### config.mk
export PLATFORM = ihp-sg13g2
export DESIGN_NAME = eqn_sweep_ctrl
export DESIGN_NICKNAME = d
export VERILOG_FILES = /design/src/rtl/eqn_sweep_ctrl.sv
export SDC_FILE = /design/constraint.sdc
export NUM_CORES = 1
export LEC_CHECK = 0
export BUFFER_PORTS_ARGS = -buffer_cell sg13g2_buf_2
export CAP_MARGIN = 20
export CORE_AREA = 30 30 107 110
export CTS_BUF_LIST = sg13g2_buf_4 sg13g2_buf_8 sg13g2_buf_16
export DETAILED_ROUTE_END_ITERATION = 6
export DIE_AREA = 0 0 137 140
export PLACE_DENSITY_LB_ADDON = 0.1
export REMOVE_ABC_BUFFERS = 1
export SETUP_SLACK_MARGIN = 0.15
export SYNTH_ARGS = -nofsm -noshare
export SYNTH_HDL_FRONTEND = slang
export SYNTH_SLANG_ARGS = --single-unit
### constraint.sdc
create_clock -name clk -period 2.9 [get_ports clk]
set_input_delay 0.58 -clock clk [delete_from_list [all_inputs] [get_ports clk]]
set_output_delay 0.58 -clock clk [all_outputs]
set_load 0.005 [all_outputs]
### src/rtl/eqn_sweep_ctrl.sv
// Self-test sequencer for the 3-input SOP equation circuit: sweeps every input
// vector, captures Y after a settle delay and grades the truth table against EXP_MASK.
module eqn_sweep_ctrl #(
   parameter int unsigned                N_IN     = 3,
   parameter int unsigned                SETTLE   = 2,
   parameter logic [(1 << N_IN) - 1 : 0] EXP_MASK = 'hE0
) (
   input  logic                         clk,
   input  logic                         rst_n,
   input  logic                         start,
   input  logic                         abort,
   output logic [N_IN-1:0]              vec_out,
   input  logic                         y_in,
   output logic                         busy,
   output logic                         done,
   output logic [(1 << N_IN) - 1 : 0]   result,
   output logic                         pass,
   output logic [N_IN-1:0]              fail_idx
);

   localparam int unsigned NV = 1 << N_IN;
   localparam int unsigned CW = (SETTLE > 1) ? $clog2(SETTLE) : 1;

   typedef enum logic [1:0] {IDLE, WAIT, DONE} state_t;

   state_t          state_q, state_d;
   logic [N_IN-1:0] idx_q, idx_d;
   logic [CW-1:0]   cnt_q, cnt_d;
   logic [NV-1:0]   result_q, result_d;
   logic            pass_q, pass_d;
   logic [N_IN-1:0] fail_idx_q, fail_idx_d;

   logic [NV-1:0]   sampled;
   logic [NV-1:0]   diff;
   logic [N_IN-1:0] first_fail;

   always_ff @(posedge clk or negedge rst_n) begin
      if (!rst_n) begin
         state_q    <= IDLE;
         idx_q      <= '0;
         cnt_q      <= '0;
         result_q   <= '0;
         pass_q     <= 1'b0;
         fail_idx_q <= '0;
      end else begin
         state_q    <= state_d;
         idx_q      <= idx_d;
         cnt_q      <= cnt_d;
         result_q   <= result_d;
         pass_q     <= pass_d;
         fail_idx_q <= fail_idx_d;
      end
   end

   always_comb begin
      state_d    = state_q;
      idx_d      = idx_q;
      cnt_d      = cnt_q;
      result_d   = result_q;
      pass_d     = pass_q;
      fail_idx_d = fail_idx_q;

      // Grade the table as it will look once the current Y is folded in.
      sampled        = result_q;
      sampled[idx_q] = y_in;
      diff           = sampled ^ EXP_MASK;
      first_fail     = '0;
      for (int unsigned i = NV; i > 0; i--) begin
         if (diff[i-1]) first_fail = N_IN'(i - 1);
      end

      case (state_q)
         IDLE: begin
            if (start && !abort) begin
               state_d    = WAIT;
               idx_d      = '0;
               cnt_d      = '0;
               result_d   = '0;
               pass_d     = 1'b0;
               fail_idx_d = '0;
            end
         end
         WAIT: begin
            if (abort) begin
               state_d = IDLE;
               idx_d   = '0;
               cnt_d   = '0;
            end else if (cnt_q == CW'(SETTLE - 1)) begin
               cnt_d    = '0;
               result_d = sampled;
               if (idx_q == N_IN'(NV - 1)) begin
                  state_d    = DONE;
                  pass_d     = (sampled == EXP_MASK);
                  fail_idx_d = first_fail;
               end else begin
                  idx_d = idx_q + 1'b1;
               end
            end else begin
               cnt_d = cnt_q + 1'b1;
            end
         end
         DONE: begin
            state_d = IDLE;
            idx_d   = '0;
         end
         default: state_d = IDLE;
      endcase
   end

   assign vec_out  = (state_q == WAIT) ? idx_q : '0;
   assign busy     = (state_q != IDLE);
   assign done     = (state_q == DONE);
   assign result   = result_q;
   assign pass     = pass_q;
   assign fail_idx = fail_idx_q;

endmodule

==> results.toml, run 1 <==
[run_status]
run_status = "finished, final reports clean"

[global_routing]
grt_pass1_wl_um = 7520
grt_max_degree = 9
grt_overflow = 0
metal3_usage_pct = 5.21
grtUsageTotal_pct = 3.41
antenna_found_initial = 0
grt_busiest_layer = "Metal2"
first_global_vias = 1163
use_metal2_pct = 8.89
metal4_usage_pct = 0

[logic_synthesis]
syn_inst = 160
yosys_warnings = 1
synth_common_cells = "o21ai_1 (24), dfrbpq_1 (18), nand2_1 (18)"
syn_area_um2 = 2270
postSynthAreaPerCell_um2 = 14.2
ys_ff_latch = 18
synth_top_cell_by_area = "dfrbpq_1"
synth_most_common_cell = "o21ai_1"
yosysSeqAreaShare_pct = 38.8
synth_top_area_share_pct = 38.8
synthTopCellsByArea = "dfrbpq_1 (39%), o21ai_1 (9.6%), nand2_1 (5.7%), buf_8 (5.2%), nor2_1 (4.8%)"
synth.distinct_cells = 29
dominantRegCellSynth = "dfrbpq_1"

[setup_path]
crit_required_ps = 2320
critical_path_class = "flop to primary output"
crit_fanout = 8
crit_path_end_kind = "primary output"
worstPathArrival_ps = 980
critPathLaunchType = "flop"

[routing]
drc = 0
antenna_left = 0
wl_per_cell_um = 25.8
viasPerCell = 6.21
first_pass_iters = 4
drtIter0Drc = 47
vias = 1167
drt_wl_total_um = 4850

[layout]
multiInputGateArea_um2 = 1160
syn2layout_area_growth_pct = 7.42
seqCellArea_um2 = 882
postLayoutCoreUtil_pct = 40.3
num-fill-cells = 419
nNetsFinal = 193
final_layout_size_suffix_gt1_share_pct = 17.0
diodes = 0

[sta]
worst_pin_slew_ps = 225
slew_violations = 0
fin_setup_tns_ps = 0
fin_skew_ps = 3.46
max-slew-margin-rel_pct = 91.0
hold_viol = 0
period_needed_ps = 1560
fmax_mhz = 641
rsz0062_at_grt = "no"
fin_crit_sh_pct = 53.8
fanout_violations = 0
finalSetupViolCount = 0

[floorplan]
ios = 22
start_util_pct = 37.5
rows = 21
die_x_um = 137
dieHeight_um = 140
die_area_um2 = 19200
taps = 0
core_area_um2 = 6060

[cts]
cts_sinks = 18
clk_latency_ps = 190
clockRootBuffer = "buf_4"
cts_htree_levels = 2
cts_tree = "built"
clk_pin_slew_ps = 40
cts_setup_buffers = 0
clock_path_buffers = 2
ctsHoldBuffers = 0
numCtsBuffers = 5
cts_resized = 0

[flow_run]
cap_violations = 0

[placed_design]
hpwl_um = 3910
place_congestion = 0.484
io_buffers = 21

[hold_path]
hp-class = "flop to flop"

[power_and_ir_drop]
ir_drop_uv = 1700
leakagePower_nw = 229
power_density_nw_per_um2 = 253
==> layout make-up <==
cell class	instances	share of cell area (%)
repair buffers	31	10.8
multi-input cells	123	47.7
clock inverters	2	0.446
flip-flops and latches	18	36.1
inverters	9	2.01
clock buffers	5	2.97
==> state kept, by name (all words and copies together), names as in the netlist <==
register,cells
cnt_q,1
fail_idx,3
idx_q,3
pass,1
result,8
state_q,2
==> kinds of logic after synthesis <==
family / Yosys count / synth area share, %
multiplexers: 5 / 3.99
AO/OA/AOI/OAI: 45 / 19.1
AND/OR/NAND/NOR: 73 / 28.1
flip-flops: 18 / 38.8
buffers and inverters: 19 / 9.98
==> per-layer routing <==
layer   share of wire (%)  wire (um)
Metal2                 56       2700
Metal3                 43       2080
Metal4                1.4         68
Metal5                  0          0
==> placed cells by master (no fill, tap or decap) <==
master and count:
and4_1 1, or2_1 2, nor3_1 3, nand2_1 18, nand4_1 2, mux2_1 5, nand2b_1 5, or2_2 2
or3_1 1, dfrbpq_1 18, nor2_2 2, nand3b_1 1, nand3_1 6, nor4_1 2, nor2b_1 7, nor2b_2 1
inv_1 11, a221oi_1 1, nor2_1 15, o21ai_1 24, nand2b_2 1, and2_1 4, buf_1 10, a21oi_1 12
buf_2 21, a22oi_1 4, a21o_1 4, buf_4 5
==> worst paths after layout <==
check / cells past startpoint / slack (ps) / start / end
max: 4 / 1340 / idx_q[0] / vec_out[0]
min: 2 / 280 / fail_idx[0] / fail_idx[0]
max reg2reg: 7 / 1500 / idx_q[2] / idx_q[1]
min reg2reg: 2 / 280 / fail_idx[0] / fail_idx[0]
max in group asynchronous: 3 / 1760 / rst_n / pass
min in group asynchronous: 1 / 600 / rst_n / result[2]
==> per-stage QoR <==
| stage | instance area [um^2] | power (W) | setup WS (ps) | hold slack (ps) | std cells |
|---|---|---|---|---|---|
| final | 2440 | 0.000617 | 1340 | 283 | 188 |
| after global routing | 2440 | 0.000644 | 1260 | 293 | 188 |
| after CTS | 2440 | 0.000623 | 1330 | 289 | 188 |
| after detailed placement | 2360 | 0.000496 | 1330 | 277 | 181 |
| after global placement | 2360 | 0.000496 | 1360 | 277 | 181 |
| after floorplan | 2100 | 0.000453 | 1500 | 270 | 150 |
==> critical path, stage by stage, from the launching register on <==
cell	delay, ps
dfrbpq_1	270
buf_1	180
inv_1	170
nor2_1	90
buf_2	90
==> power breakdown <==
part / internal (W) / total, W / switching (W)
registers: 0.000357 / 0.000372 / 0.0000144
clock network: 0.0000654 / 0.000126 / 0.0000602
logic: 0.0000513 / 0.000120 / 0.0000682
total: 0.000474 / 0.000617 / 0.000143
No activity file was read; power rests on OpenSTA's default activity.
==> run 2, diff against run 1 <==
- clock period: 2.9 -> 1.4 ns (I/O delays scaled with it)
==> results.toml, run 2 (synthesis results as in run 1) <==
[placed_design]
postPlaceCellArea_um2 = 2390
place_inst = 185
io_buffers = 21
hpwl_um = 3920
place_congestion = 0.488

[floorplan]
die_area_um2 = 19200
rows = 21
ios = 22
core_area_um2 = 6060
start_util_pct = 37.5
die_x_um = 137
taps = 0
dieHeight_um = 140

[layout]
multiInputGateArea_um2 = 1170
design_area_um2 = 2490
num-fill-cells = 406
diodes = 0
syn2layout_area_growth_pct = 9.42
seqCellArea_um2 = 884
nNetsFinal = 197
final_cell_mix = "o21ai_1 (24), buf_2 (24), nand2_1 (18), dfrbpq_1 (17), nor2_1 (15)"
largest_reg_flops = 8
final_layout_size_suffix_gt1_share_pct = 19.8
final_cells = 192

[sta]
finalSetupViolCount = 0
fanout_violations = 0
worst_pin_slew_ps = 219
rsz0062_at_grt = "no"
max-slew-margin-rel_pct = 91.3
fmax_mhz = 858
fin_skew_ps = 5.15
hold_viol = 0
fin_setup_tns_ps = 0
slew_violations = 0
fin_crit_sh_pct = 83.3
period_needed_ps = 1170

[power_and_ir_drop]
combPwrFrac_pct = 20.6
swShare_pct = 23.8
pwr-share-clk_pct = 20.0
total_power_w = 0.00131
cellInternalPower_w = 0.000995
ir_drop_uv = 7780
leakagePower_nw = 230
seq_power_share_pct = 59.4
power.switching_w = 0.000311
power_density_nw_per_um2 = 525

[setup_path]
reg2reg_to = "fail_idx[0]"
critical_path_class = "flop to flop"
r2r_slack_ps = 230
worstPathArrival_ps = 1230
critPathLaunchType = "flop"
rr_worst_depth = 8
crit_path_end_kind = "flop"
crit_fanout = 8
timing.rr.start = "idx_q[1]"
crit_required_ps = 1460

[routing]
drt_wl_total_um = 4970
drtIter0Drc = 87
wl_per_cell_um = 25.9
vias = 1240
drc = 0
antenna_left = 0
first_pass_iters = 4
viasPerCell = 6.46

[cts]
clockRootBuffer = "buf_4"
cts_tree = "built"
cts_htree_levels = 2
clock_path_buffers = 2
ctsHoldBuffers = 0
clk_latency_ps = 190
clk_pin_slew_ps = 40
cts_setup_buffers = 0
cts_sinks = 18
numCtsBuffers = 5

[hold_path]
hp-class = "primary input to flop"
hold_path_depth = 2
whs_endpoint = "state_q[0]"
min-delay-start = "abort"

[global_routing]
grt_max_degree = 9
grt_pass1_wl_um = 7870
first_global_vias = 1252
grt_overflow = 0
grtUsageTotal_pct = 3.56
antenna_found_initial = 0

[flow_run]
cap_violations = 0

[run_status]
run_status = "finished, final reports clean"
[run 2: cell types whose count changed in the layout (fill, tap and decap cells not counted)]
| cell | before | now |
|---|---|---|
| buf_1 | 10 | 11 |
| dfrbpq_1 | 18 | 17 |
| nor3_2 | 0 | 1 |
| dfrbpq_2 | 0 | 1 |
| inv_1 | 11 | 10 |
| inv_2 | 0 | 1 |
| buf_2 | 21 | 24 |
| nor3_1 | 3 | 2 |
[run 2: repair_timing]
action,in CTS,in global routing
gates resized for setup,2,4
hold endpoints to repair,0,0
pin swaps,0,1
endpoints found under the setup margin,3,5
[run 2: how the worst max path moves through the flow]
stage	startpoint	to	slack (ps)
6_report	idx_q[1]	fail_idx[0]	230
5_1_grt	idx_q[2]	fail_idx[2]	140
2_1_floorplan	idx_q[0]	fail_idx[2]	210
4_1_cts	idx_q[0]	vec_out[0]	140
3_3_place_gp	idx_q[0]	fail_idx[0]	180
3_5_place_dp	idx_q[0]	fail_idx[0]	190
[run 2: metal layers]
| layer | wire, um | track usage [%] | part of all wire (%) | vias up |
|---|---|---|---|---|
| Metal5 | 0 | 0 | 0 | - |
| Metal2 | 2750 | 9.44 | 55 | 588 |
| Metal4 | 81 | 0 | 1.6 | 0 |
| Metal3 | 2140 | 5.32 | 43 | 27 |
| Metal1 | - | - | - | 625 |
[run 2: area by class of cell]
type,count,area share [%]
Multi-Input combinational cell,123,47.1
Clock inverter,2,0.438
Inverter,9,2.04
Sequential cell,18,35.5
Clock buffer,5,2.92
Timing Repair Buffer,35,12.0
[run 2: worst max-delay path, stage by stage (launching register included)]
cell and delay, ps:
dfrbpq_1 210, buf_2 150, buf_1 120, nand2_1 100, nand2b_1 110, nand4_1 50
and4_1 140, a21oi_1 70, o21ai_1 90
[run 2: per-stage QoR]
| step | setup WS, ps | utilization [%] | hold slack [ps] |
|---|---|---|---|
| 3_5_place_dp | 189 | 39.4 | 276 |
| 3_3_place_gp | 177 | 39.4 | 275 |
| 6_report | 234 | 41.1 | 264 |
| 5_1_grt | 145 | 41.1 | 261 |
| 4_1_cts | 138 | 40.9 | 259 |
| 2_1_floorplan | 206 | - | 270 |
[run 2: power groups by stage]
stage	clock network [W]	registers, W	logic (W)
2_1_floorplan	0	0.000794	0.000144
3_3_place_gp	0	0.000776	0.000256
3_5_place_dp	0	0.000777	0.000254
4_1_cts	0.000268	0.000771	0.000262
5_1_grt	0.000287	0.000779	0.000298
6_report	0.000261	0.000775	0.000269
==> run 3, diff against run 2 <==
- clock period: 1.4 -> 1.2 ns (I/O delays scaled with it)
==> results.toml, run 3 (synthesis results as in run 1) <==
[routing]
first_pass_iters = 4
drtIter0Drc = 91
antenna_left = 0
drt-metal2-wl_um = 2860
drc = 0
wl_metal4_um = 139
dr_wl_metal3_um = 2170
viasPerCell = 5.80
wl_per_cell_um = 24.0
maxUsedRoutingLayer = "Metal4"
drt_wl_total_um = 5170
vias = 1248

[setup_path]
critical_path_class = "flop to flop"
timing.rr.start = "idx_q[2]"
r2r_slack_ps = 120
crit_required_ps = 1250
crit_fanout = 2
critPathLaunch = "idx_q[2]"
crit_path_end_kind = "flop"
worstPathArrival_ps = 1130
critPathLaunchType = "flop"

[sta]
period_needed_ps = 1080
fanout_violations = 0
worst_pin_slew_ps = 219
hold_viol = 0
rsz0062_at_grt = "yes"
fin_setup_tns_ps = 0
fin_crit_sh_pct = 89.7
slew_violations = 0
max-slew-margin-rel_pct = 91.2
fin_skew_ps = 6.71
fmax_mhz = 929
finalSetupViolCount = 0

[floorplan]
start_util_pct = 37.5
core_area_um2 = 6060
die_area_um2 = 19200
rows = 21
die_x_um = 137
ios = 22
taps = 0
dieHeight_um = 140

[run_status]
run_status = "finished, final reports clean"

[global_routing]
first_global_vias = 1238
grt_overflow = 0
antenna_found_initial = 0
grt_max_degree = 9
grtUsageTotal_pct = 3.54
grt_pass1_wl_um = 7630

[power_and_ir_drop]
ir_drop_uv = 6130
total_power_w = 0.00169
power_density_nw_per_um2 = 590
leakagePower_nw = 212

[cts]
clock_path_buffers = 2
cts_sinks = 18
clk_latency_ps = 190
cts_tree = "built"
numCtsBuffers = 5
clockRootBuffer = "buf_4"
cts_htree_levels = 2
clk_pin_slew_ps = 40
ctsHoldBuffers = 0

[hold_path]
hp-class = "primary input to flop"
min-delay-start = "abort"

[placed_design]
place_congestion = 0.489
io_buffers = 21
hpwl_um = 4050

[layout]
num-fill-cells = 392
diodes = 0
final_layout_size_suffix_gt1_share_pct = 29.3
nNetsFinal = 220
largest_reg_flops = 8
syn2layout_area_growth_pct = 26.2
layout_commonest_cell = "buf_1"
final_cell_mix = "buf_1 (26), buf_2 (25), o21ai_1 (24), nand2_1 (14), dfrbpq_1 (13)"

[flow_run]
cap_violations = 0
==> run 3: cell types whose count changed in the layout (fill, tap and decap cells not counted), sizes merged <==
cell  delta
buf     +23
==> run 3: where the power goes <==
| group | switching (W) | internal (W) |
|---|---|---|
| Clock | 0.000142 | 0.000158 |
| Sequential | 0.0000244 | 0.000869 |
| Combinational | 0.000222 | 0.000276 |
| Total | 0.000389 | 0.00130 |
==> run 3: through the flow <==
stage	instance area, um^2	std cells	hold slack [ps]	setup slack, ps	utilization [%]
floorplan	2100	150	270	6.30	-
global placement	2500	198	273	85.8	41.3
detailed placement	2500	198	277	78.7	41.3
CTS	2740	212	219	132	45.2
global route	2870	215	219	45.0	47.3
finish	2870	215	230	124	47.3
==> run 3: timing repair <==
| item | in CTS | in global routing |
|---|---|---|
| setup endpoints to repair | 13 | 13 |
| setup buffers | 7 | 3 |
| pin swaps | 4 | 10 |
| gates resized for setup | 20 | 20 |
| gates cloned | 0 | 0 |
==> run 3: routing by layer <==
metal / GRT usage, % / vias to the layer above
Metal3: 5.37 / 24
Metal4: 0 / 0
Metal1: - / 674
Metal5: 0 / -
Metal2: 9.30 / 550
==> run 3: final cells by class <==
| type | count | area [um^2] | area share (%) |
|---|---|---|---|
| Clock buffer | 5 | 72.6 | 2.53 |
| Clock inverter | 2 | 10.9 | 0.380 |
| Inverter | 9 | 63.5 | 2.21 |
| Multi-Input combinational cell | 123 | 1220 | 42.4 |
| Sequential cell | 18 | 891 | 31.1 |
| Timing Repair Buffer | 58 | 615 | 21.4 |
==> run 3: final timing paths <==
path,to,depth (start not counted)
hold reg to reg,fail_idx[1],2
max in group asynchronous,result[1],2
min in group asynchronous,idx_q[0],1
setup / recovery,fail_idx[2],6
hold / removal,state_q[0],2
setup reg to reg,fail_idx[2],6
==> run 3: worst max-delay path, stage by stage, from the launching register on <==
cell and delay (ps):
dfrbpq_2 200, nor3_2 100, mux2_1 180, or2_2 140, nor2_2 60, nand4_1 150, o21ai_1 110
